$ cat src/rtl/fifo_burst_reader.sv
// Read-side burst master: pops Len bytes from a 16x8 synchronous FIFO and
// streams them downstream through a 2-entry skid buffer that hides the read latency.
module fifo_burst_reader #(
  parameter int DW = 8,
  parameter int LW = 5
) (
  input  logic          clk,
  input  logic          rst,
  input  logic          Start,
  input  logic [LW-1:0] Len,
  output logic          Busy,
  output logic          Done,
  input  logic          Empty,
  output logic          R_en,
  input  logic [DW-1:0] R_data,
  output logic          O_valid,
  input  logic          O_ready,
  output logic [DW-1:0] O_data
);

  typedef enum logic [1:0] {
    IDLE  = 2'd0,
    RUN   = 2'd1,
    DRAIN = 2'd2
  } state_t;

  state_t        state_q, state_d;
  logic [LW-1:0] rem_q, rem_d;
  logic          infl_q, infl_d;
  logic [1:0]    cnt_q, cnt_d;
  logic          head_q, head_d;
  logic          tail_q, tail_d;
  logic          done_q, done_d;
  logic [DW-1:0] obuf_q [2];

  logic [2:0]    occ;
  logic          xfer;
  logic          pop;

  // Occupancy counts the byte still in flight from the FIFO, so a pop is only
  // issued when a slot is guaranteed to be free by the time its data lands.
  assign occ     = {1'b0, cnt_q} + {2'b00, infl_q};
  assign O_valid = (cnt_q != 2'd0);
  assign O_data  = obuf_q[head_q];
  assign xfer    = O_valid & O_ready;
  assign Busy    = (state_q != IDLE);
  assign Done    = done_q;
  assign R_en    = pop;

  always_comb begin
    pop = (state_q == RUN) && !Empty && (rem_q != '0) &&
          ((occ < 3'd2) || ((occ == 3'd2) && xfer));
  end

  always_comb begin
    infl_d = pop;
    cnt_d  = cnt_q + 2'(infl_q) - 2'(xfer);
    head_d = head_q ^ xfer;
    tail_d = tail_q ^ infl_q;
  end

  always_comb begin
    state_d = state_q;
    rem_d   = rem_q;
    done_d  = 1'b0;
    case (state_q)
      IDLE: begin
        if (Start) begin
          if (Len != '0) begin
            state_d = RUN;
            rem_d   = Len;
          end else begin
            done_d = 1'b1;
          end
        end
      end
      RUN: begin
        if (pop) begin
          rem_d = rem_q - LW'(1);
          if (rem_q == LW'(1)) begin
            state_d = DRAIN;
          end
        end
      end
      DRAIN: begin
        // Leave only once nothing is in flight and the last byte is leaving now.
        if (!infl_q && (cnt_d == 2'd0)) begin
          state_d = IDLE;
          done_d  = 1'b1;
        end
      end
      default: begin
        state_d = IDLE;
      end
    endcase
  end

  always_ff @(posedge clk) begin
    if (!rst) begin
      state_q <= IDLE;
      rem_q   <= '0;
      infl_q  <= 1'b0;
      cnt_q   <= 2'd0;
      head_q  <= 1'b0;
      tail_q  <= 1'b0;
      done_q  <= 1'b0;
    end else begin
      state_q <= state_d;
      rem_q   <= rem_d;
      infl_q  <= infl_d;
      cnt_q   <= cnt_d;
      head_q  <= head_d;
      tail_q  <= tail_d;
      done_q  <= done_d;
    end
  end

  always_ff @(posedge clk) begin
    if (!rst) begin
      obuf_q[0] <= '0;
      obuf_q[1] <= '0;
    end else if (infl_q) begin
      obuf_q[tail_q] <= R_data;
    end
  end

endmodule
$ cat config.mk
export PLATFORM = ihp-sg13g2
export DESIGN_NAME = fifo_burst_reader
export DESIGN_NICKNAME = d
export VERILOG_FILES = /design/src/rtl/fifo_burst_reader.sv
export SDC_FILE = /design/constraint.sdc
export NUM_CORES = 1
export LEC_CHECK = 0
export BUFFER_PORTS_ARGS = -buffer_cell sg13g2_buf_4
export CAP_MARGIN = 5
export CORE_MARGIN = 20
export CORE_UTILIZATION = 35
export CTS_BUF_LIST = sg13g2_buf_8 sg13g2_buf_16
export CTS_CLUSTER_DIAMETER = 120
export CTS_CLUSTER_SIZE = 6
export DETAILED_ROUTE_END_ITERATION = 10
export SLEW_MARGIN = 25
export SYNTH_ARGS = -nofsm -noshare
export SYNTH_HDL_FRONTEND = slang
export SYNTH_SLANG_ARGS = --single-unit
$ cat constraint.sdc
create_clock -name clk -period 1.3 [get_ports clk]
set_clock_uncertainty 0.15 [all_clocks]
set_input_delay 0.065 -clock clk [delete_from_list [all_inputs] [get_ports clk]]
set_output_delay 0.065 -clock clk [all_outputs]
set_load 0.02 [all_outputs]
==> metrics.txt, run 1 <==
per-cell via count in the routed design 5.144; maximum level of the CTS H-tree 3; cell-by-cell trace of the critical path dlygate4sd3_1 -> buf_4 -> nor2_1 -> a221oi_1 -> nand3b_1 -> buf_2 -> o21ai_1 -> a21oi_1; pins over their fanout limit 0; count of antenna-violating nets left after detailed routing 0; DR WL Metal4 12 um; number of placed instances, taps included 239; routed length on Metal2 3280 um; final hold violation count 0; type of element launching the critical path input pin; Metal3 routed WL 2236 um; Slew Viols, Final 0; RD Place Congestion 0.4608; Max FO, Critical Path 8; Synth Area per Inst 16.78 sq um; count leader, synth sg13g2_dfrbpq_1; root cell of the clock tree sg13g2_buf_8; antenna violations before repair 0; Initial Utilization 37.48%; Final HPWL DP 4133 um; tap cell count 0; Top Ports 30; Max Cap Viol 0; # setup viols final 0; Min-Delay Path Class input pin to register; Clock Pin Slew Worst Setup and Hold Paths 20 ps; cell count after synthesis 179; number of antenna cells inserted 0; total number of yosys warnings 1; overall track demand over capacity in global routing 4.719%; PwrDens 572.6 nW/um^2; Core Footprint 8012 sq um; final routed wirelength across all metal layers 5528 um; fin crit period 1243 ps; drt first pass iters 4; actual transition at the worst max-transition pin 291.5 ps; Achievable Freq 804.3 MHz; sequential element share of the synthesized area 48.94%; first-pass GRT wire length 9165 um; clock tree from TritonCTS done; arrival time reported for the critical path endpoint 1130 ps; sinks on the clock net 30; most instantiated flip-flop cell in the synthesis netlist sg13g2_dfrbpq_1; Worst-Skew Late Latency 170 ps; post-layout net count 288; Clock Tree Buf Depth 2; number of DRC markers in iteration 0 47; vias in the first global route 1484; largest stage delay on the critical path 360 ps; CP max stage cell sg13g2_dlygate4sd3_1; leading cell types by total area after synthesis sg13g2_dfrbpq_1 (49%), sg13g2_mux2_1 (12%), sg13g2_a21oi_1 (5.1%), sg13g2_nand2_1 (4.1%), sg13g2_and2_1 (3.0%); largest net degree at the start of global routing 9; final non-filler cell total 270; leakage dissipation 267.2 nW; Via Count 1389; worst setup slack after placement 56.21 ps; number of port buffers 29; share of post-route cells with drive strength above 1 17.78%; Placement Cell Area 3623 sq um; die area 17590 sq um; number of distinct library cell variants in the gate-level netlist after synthesis 29; post-synthesis cell type with the largest combined area sg13g2_dfrbpq_1; flop and latch count out of synthesis 30; commonest cells in the synthesized netlist sg13g2_dfrbpq_1 (30), sg13g2_mux2_1 (20), sg13g2_a21oi_1 (17), sg13g2_nand2_1 (17), sg13g2_nor2_1 (12); required time at the endpoint of the critical path 1190 ps; chip width 132.6 um; Syn Std Cell Area 3003 sq um; worst rel slew slack 88.37%; element type at the critical path end register; Die Y-Extent 132.6 um; period utilization 95.64%; Crit Path Class input pin to register; CTS buffer count 9; total overflow reported by the global router 0; hold_ws 44.03 ps; final critical-path setup slack 56.66 ps; drc violations 0; # rows 23; Power Total 2.350 mW; result of the run finished clean; summed area of non-filler cells in the final layout 4104 sq um; Area Growth Syn to Fin 36.68%; maximum resistive drop on vdd 3.973 mV; share of Yosys cell area claimed by the top area cell type 48.94%; wire length per cell 20.47 um
==> final timing paths <==
check | from | end | slack [ps] | cells after the start
max | Empty | rem_q[1] | 60 | 8
min | O_ready | head_q | 40 | 4
max reg2reg | cnt_q[1] | rem_q[1] | 70 | 6
min reg2reg | obuf_q[1][3] | obuf_q[1][3] | 150 | 2
==> worst max-delay path, delay by kind of cell <==
family	cells	cell delay (ps)
simple gates	2	210
compound gates	3	270
buf+inv	3	590
==> metrics by stage <==
step	utilization [%]	TNS, ps
2_1_floorplan	-	0
3_3_place_gp	45.22	0
3_5_place_dp	45.22	0
4_1_cts	50.25	0
5_1_grt	51.22	-0.6972
6_report	51.22	0
==> kinds of logic (layout without fill, tap and decap cells) <==
logic type	count (synthesis)	in the layout	synth area share (%)
XOR/XNOR	2	2	0.9668
buffers and inverters	20	82	5.378
flip-flops	30	30	48.94
multiplexers	20	20	12.09
AND/OR/NAND/NOR	75	75	22.36
other	1	30	0.2417
AO/OA/AOI/OAI	31	31	10.03
==> layout by cell type (no fill, tap or decap), types with 2 or more instances in the layout <==
cell type / count
sg13g2_nand2b_1: 8
sg13g2_buf_4: 30
sg13g2_dfrbpq_1: 26
sg13g2_a21oi_1: 16
sg13g2_nor2b_1: 3
sg13g2_nor2_1: 12
sg13g2_buf_1: 19
sg13g2_o21ai_1: 8
sg13g2_a22oi_1: 3
sg13g2_nor4_2: 2
sg13g2_buf_8: 9
sg13g2_nor4_1: 2
sg13g2_nor3_1: 7
sg13g2_dlygate4sd3_1: 11
sg13g2_nand3_1: 8
sg13g2_inv_1: 12
sg13g2_nand2_1: 17
sg13g2_a221oi_1: 2
sg13g2_nand3b_1: 2
sg13g2_mux2_1: 20
sg13g2_and2_1: 10
sg13g2_tiehi: 30
sg13g2_dfrbpq_2: 4
==> metal layers <==
layer	up-vias	part of all wire, %	global-route usage (%)
Metal1	792	-	-
Metal3	5	40	6.855
Metal4	0	0.22	0
Metal2	592	59	12.78
Metal5	-	0	0
==> sequential cells by signal, indices dropped and copies added (netlist names), named ones only <==
register  count
Done          1
cnt_q         2
head_q        1
infl_q        1
obuf_q       16
rem_q         5
state_q       2
tail_q        1
==> cell type report <==
class	count	area, sq um
Timing Repair Buffer	61	762.0
Clock inverter	2	10.89
Tie cell	30	217.7
Clock buffer	9	212.3
Inverter	10	54.43
Sequential cell	30	1477
Multi-Input combinational cell	128	1370
Fill cell	474	3908
==> power by group <==
group	total [mW]	internal, mW	switching [mW]
Combinational	0.262	0.142	0.120
Clock	0.767	0.510	0.257
Sequential	1.32	1.30	0.0224
Total	2.35	1.95	0.399
==> repair_timing <==
action	4_1_cts	5_1_grt
hold buffers	11	0
gates resized for setup	0	5
endpoints found under the setup margin	0	5
setup buffers	0	9
hold endpoints to repair	12	0
(Power assumes the default switching activity.)
==> inputs of run 2 (changes only) <==
--- a/config.mk
+++ b/config.mk
@@ -5,6 +5,7 @@
 export SDC_FILE = /design/constraint.sdc
 export NUM_CORES = 1
 export LEC_CHECK = 0
+export ABC_AREA = 1
 export BUFFER_PORTS_ARGS = -buffer_cell sg13g2_buf_4
 export CAP_MARGIN = 5
 export CORE_MARGIN = 20
@@ -13,6 +14,7 @@
 export CTS_CLUSTER_DIAMETER = 120
 export CTS_CLUSTER_SIZE = 6
 export DETAILED_ROUTE_END_ITERATION = 10
+export HOLD_SLACK_MARGIN = 0.1
 export SLEW_MARGIN = 25
 export SYNTH_ARGS = -nofsm -noshare
 export SYNTH_HDL_FRONTEND = slang
==> metrics.txt, run 2 <==
Die Y-Extent 131.2 um; antenna violations before repair 0; portion of netlist area occupied by mux cells 0%; logic depth of the worst register-to-register path 9; pins over their fanout limit 0; Max FO, Critical Path 7; final routed wirelength across all metal layers 5377 um; arrival time reported for the critical path endpoint 1140 ps; worst rel slew slack 89.37%; vias in the first global route 1554; number of antenna cells inserted 0; most frequent cells in the layout sg13g2_nand2_1 (54), sg13g2_inv_1 (35), sg13g2_tiehi (30); Syn Std Cell Area 2914 sq um; Core Footprint 7887 sq um; number of placed instances, taps included 280; post-layout net count 325; element type at the critical path end register; die area 17230 sq um; actual transition at the worst max-transition pin 266.6 ps; sequential element share of the synthesized area 50.44%; max reg flops 16; wire length per cell 17.51 um; final hold violation count 0; drc violations 0; Synth Area per Inst 13.62 sq um; type of element launching the critical path input pin; Initial Utilization 36.95%; Worst R2R Setup Slack 100 ps; startpoint of the worst-slack reg-to-reg timing path cnt_q[0]; Top Ports 30; drt first pass iters 4; Worst-Skew Late Latency 170 ps; maximum resistive drop on vdd 8.956 mV; leading cell types by total area after synthesis sg13g2_dfrbpq_1 (50%), sg13g2_nand2_1 (13%), sg13g2_o21ai_1 (9.0%), sg13g2_inv_1 (6.2%), sg13g2_nor2_1 (5.0%); post-synthesis cell type with the largest combined area sg13g2_dfrbpq_1; sinks on the clock net 30; largest net degree at the start of global routing 9; routed length on Metal2 3183 um; first-pass GRT wire length 8834 um; final non-filler cell total 307; root cell of the clock tree sg13g2_buf_8; Via Count 1504; number of DRC markers in iteration 0 67; Largest Register obuf_q; fin crit period 1235 ps; leakage dissipation 260.6 nW; clock tree from TritonCTS done; area fraction in and, or, nand and nor cells after synthesis 29.95%; number of distinct library cell variants in the gate-level netlist after synthesis 19; tap cell count 0; most instantiated flip-flop cell in the synthesis netlist sg13g2_dfrbpq_1; chip width 131.2 um; Achievable Freq 809.7 MHz; total overflow reported by the global router 0; final sum of negative setup slack 0 ps; per-cell via count in the routed design 4.899; setup repair after global routing missed its margin false; maximum level of the CTS H-tree 3; # setup viols final 0; PwrDens 741.8 nW/um^2; Clock Pin Slew Worst Setup and Hold Paths 20 ps; registers with the highest flip-flop counts obuf_q (16), rem_q (5); commonest cells in the synthesized netlist sg13g2_nand2_1 (54), sg13g2_inv_1 (33), sg13g2_dfrbpq_1 (30); period utilization 95.01%; cell count after synthesis 214; summed area of non-filler cells in the final layout 4082 sq um; number of port buffers 29; Metal3 routed WL 2160 um; XOR/XNOR Fraction of Synth Area 0.4981%; count of antenna-violating nets left after detailed routing 0; total number of yosys warnings 1; Clock Tree Buf Depth 2; flop and latch count out of synthesis 30; combinational family with the most area after synthesis simple AND/OR/NAND/NOR gates; Worst Setup SP Len[1]; Slew Viols, Final 0; share of Yosys cell area claimed by the top area cell type 50.44%; Power Total 3.028 mW; count leader, synth sg13g2_nand2_1; Crit Path Class input pin to register; synthesized-area fraction occupied by ao, oa, aoi and oai cells 11.58%; overall track demand over capacity in global routing 4.603%; Critical Path Sink rem_q[4]; Max Cap Viol 0; RD Place Congestion 0.4792; most common cell after layout, fill and taps aside sg13g2_nand2_1; critical register-to-register path endpoint rem_q[4]; # rows 23; required time at the endpoint of the critical path 1200 ps; Placement Cell Area 3603 sq um; CTS buffer count 9; Final HPWL DP 4072 um; Area Growth Syn to Fin 40.10%; Min-Delay Path Class input pin to register; share of post-route cells with drive strength above 1 16.94%; result of the run finished clean; DR WL Metal4 34 um
## run 2: cell count changes after synthesis, moves of 9 or more
cell,previous run,this run
sg13g2_o21ai_1,8,29
sg13g2_and2_1,10,1
sg13g2_inv_1,10,33
sg13g2_nand2_1,17,54
sg13g2_a21oi_1,17,7
sg13g2_mux2_1,20,0
## run 2: cells by family after synthesis
group | after synthesis
xor gates and xnor gates | 1
DFF | 30
and+or+nand+nor | 108
AOI/OAI and AO/OA | 37
buffers and inverters | 37
other | 1
## run 2: per-layer routing
layer	part of all wire [%]	vias up	track usage, %
Metal5	0	-	0
Metal4	0.63	0	0
Metal3	40	14	6.906
Metal2	59	633	12.18
Metal1	-	857	-
## run 2: power breakdown
part,internal (mW),switching [mW]
combinational,0.331,0.419
sequential,1.43,0.0698
clock,0.511,0.268
total,2.27,0.757
## run 2: final cells by class
type                       instances  area (sq um)
clock buffer                       9         212.3
clock inverter                     2         10.89
fill                             468          3805
inverter                          34         190.5
multi-input combinational        146          1243
sequential                        30          1473
tie                               30         217.7
timing repair buffer              56         734.8
## run 2: how the worst min path moves through the flow
stage / slack [ps] / startpoint / endpoint / cells after the start
CTS: 100 / Empty / infl_q / 7
global placement: 80 / R_data[2] / obuf_q[1][2] / 3
finish: 100 / Empty / infl_q / 7
global route: 120 / Empty / infl_q / 7
floorplan: 10 / R_data[0] / obuf_q[0][0] / 2
detailed placement: 90 / R_data[0] / obuf_q[0][0] / 3
## run 2: worst max-delay path, cell delays in order
cell                  delay, ps
sg13g2_dlygate4sd3_1        350
sg13g2_buf_4                 90
sg13g2_nor3_1                40
sg13g2_nor2b_2               90
sg13g2_nor2_2               130
sg13g2_nand2_2              100
sg13g2_nor2_2               120
sg13g2_nand2_1               80
sg13g2_nor2b_1               80
## run 2: what timing repair did
| action | 4_1_cts | 5_1_grt |
|---|---|---|
| hold buffers | 14 | 0 |
| setup endpoints to repair | 0 | 8 |
| setup buffers | 0 | 3 |
| resized for setup | 0 | 7 |
| endpoints found under the hold margin | 30 | 0 |
## run 2: metrics by stage
step,hold slack [ps],utilization (%),setup WS [ps]
after floorplan,14.39,-,131.8
after global placement,82.89,45.69,84.98
after global routing,116.5,51.76,5.302
after detailed placement,88.24,45.69,62.76
final,98.84,51.76,64.91
after CTS,102.6,51.41,40.16
==> inputs of run 3 (changes only) <==
--- a/config.mk
+++ b/config.mk
@@ -15,6 +15,7 @@
 export CTS_CLUSTER_SIZE = 6
 export DETAILED_ROUTE_END_ITERATION = 10
 export HOLD_SLACK_MARGIN = 0.1
+export SETUP_SLACK_MARGIN = 0.4
 export SLEW_MARGIN = 25
 export SYNTH_ARGS = -nofsm -noshare
 export SYNTH_HDL_FRONTEND = slang
==> metrics.txt, run 3 (synthesis gave the netlist of run 2 again) <==
fin crit period 1139 ps; Slew Viols, Final 0; Placement Cell Area 3600 sq um; final sum of negative setup slack 0 ps; arrival time reported for the critical path endpoint 1040 ps; DR WL Metal4 42 um; peak-usage layer in the global routing report Metal2; worst setup slack after placement 56.37 ps; type of element launching the critical path register; CP max stage cell sg13g2_dfrbpq_2; antenna violations before repair 0; Initial Utilization 36.95%; number of placed instances, taps included 276; share of post-route cells with drive strength above 1 33.03%; chip width 131.2 um; Clock Tree Buf Depth 2; Max Cap Viol 0; Largest Register obuf_q; Via Count 1591; Core Footprint 7887 sq um; number of antenna cells inserted 0; logic depth of the worst register-to-register path 10; Max FO, Critical Path 5; Power Total 3.217 mW; RD Place Congestion 0.4847; startpoint of the worst-slack reg-to-reg timing path state_q[0]; Crit Path Class register to register; result of the run finished clean; drc violations 0; Top Ports 30; final non-filler cell total 327; worst rel slew slack 93.35%; vias in the first global route 1574; critical register-to-register path endpoint rem_q[4]; post-layout net count 340; # setup viols final 0; first-pass GRT wire length 8899 um; CTS buffer count 9; final hold violation count 0; die area 17230 sq um; PwrDens 715.6 nW/um^2; largest stage delay on the critical path 190 ps; overall track demand over capacity in global routing 4.638%; number of port buffers 29; total overflow reported by the global router 0; Metal2 track demand over resource 12.83%; clock tree from TritonCTS done; hold path cells 3; per-cell via count in the routed design 4.865; Worst R2R Setup Slack 160 ps; Achievable Freq 877.7 MHz; Metal4 Resource Use GR 0%; Metal3 routed WL 2220 um; most frequent cells in the layout sg13g2_nand2_1 (34), sg13g2_inv_1 (31), sg13g2_tiehi (30); Area Growth Syn to Fin 54.30%; final critical-path setup slack 160.6 ps; leakage dissipation 243.4 nW; element type at the critical path end register; tap cell count 0; cell-by-cell trace of the critical path inv_4 -> nor2_2 -> nand2_2 -> nor2_2 -> nand2_2 -> nand2_2 -> nand2_2 -> nor2_2 -> nand2_1 -> nor2b_1; root cell of the clock tree sg13g2_buf_8; registers with the highest flip-flop counts obuf_q (16), rem_q (5); cell seen most often among critical-path stages sg13g2_nand2_2; drt first pass iters 4; max reg flops 16; period utilization 87.64%; largest net degree at the start of global routing 9; actual transition at the worst max-transition pin 166.7 ps; summed area of non-filler cells in the final layout 4496 sq um; sinks on the clock net 30; terminating pin of the worst hold path cnt_q[1]; maximum resistive drop on vdd 9.992 mV; maximum level of the CTS H-tree 3; routed length on Metal2 3538 um; final routed wirelength across all metal layers 5801 um; Clock Pin Slew Worst Setup and Hold Paths 20 ps; worst hold start O_ready; hold_ws 20.67 ps; setup repair after global routing missed its margin true; required time at the endpoint of the critical path 1210 ps; wire length per cell 17.74 um; Final HPWL DP 3977 um; pins over their fanout limit 0; Min-Delay Path Class input pin to register; most common cell after layout, fill and taps aside sg13g2_nand2_1; # rows 23; Metal3 GRT Util 6.539%; count of antenna-violating nets left after detailed routing 0; Worst-Skew Late Latency 170 ps; Die Y-Extent 131.2 um; number of DRC markers in iteration 0 70; core utilization of the finished layout 57.00%
## run 3: cell count changes in the layout (fill, tap and decap cells not counted), moves of 3 or more
cell / before / now
sg13g2_nand2_1: 54 / 34
sg13g2_nand2_2: 4 / 24
sg13g2_buf_8: 9 / 17
sg13g2_dfrbpq_1: 28 / 20
sg13g2_dfrbpq_2: 2 / 10
sg13g2_buf_1: 14 / 21
sg13g2_inv_2: 0 / 5
sg13g2_nor2_1: 18 / 13
sg13g2_nor2_2: 6 / 11
sg13g2_inv_1: 35 / 31
sg13g2_inv_4: 1 / 4
## run 3: power by group
part	internal, mW	switching [mW]	total (mW)
registers	1.44	0.0707	1.51
logic	0.428	0.476	0.904
clock network	0.523	0.279	0.802
total	2.39	0.826	3.22
## run 3: worst max path at each step
stage | from | to
floorplan | state_q[0] | rem_q[4]
global placement | state_q[0] | rem_q[4]
detailed placement | rem_q[0] | rem_q[4]
CTS | state_q[0] | rem_q[4]
global route | state_q[0] | rem_q[4]
finish | state_q[0] | rem_q[4]
## run 3: worst max-delay path: cells and delay by family (launching register included)
family	cells	cell delay, ps
and+or+nand+nor	9	640
buffers and inverters	1	40
DFF	1	190
## run 3: layout make-up
cell class | instances | area (sq um)
fill | 443 | 3391
sequential | 30 | 1488
inverter | 34 | 228.6
tie | 30 | 217.7
clock inverter | 7 | 38.10
timing repair buffer | 71 | 959.8
multi-input combinational | 146 | 1352
clock buffer | 9 | 212.3
## run 3: timing repair
| item | in CTS | in global routing |
|---|---|---|
| hold buffers | 11 | 1 |
| resized for setup | 37 | 28 |
| hold endpoints to repair | 28 | 15 |
| pin swaps | 24 | 18 |
| endpoints found under the setup margin | 35 | 39 |
| setup buffers | 17 | 7 |
| gates cloned | 0 | 0 |
## run 3: per-layer routing
| metal | up-vias | share of wire [%] |
|---|---|---|
| Metal1 | 890 | - |
| Metal2 | 686 | 61 |
| Metal3 | 15 | 38 |
| Metal4 | 0 | 0.72 |
| Metal5 | - | 0 |
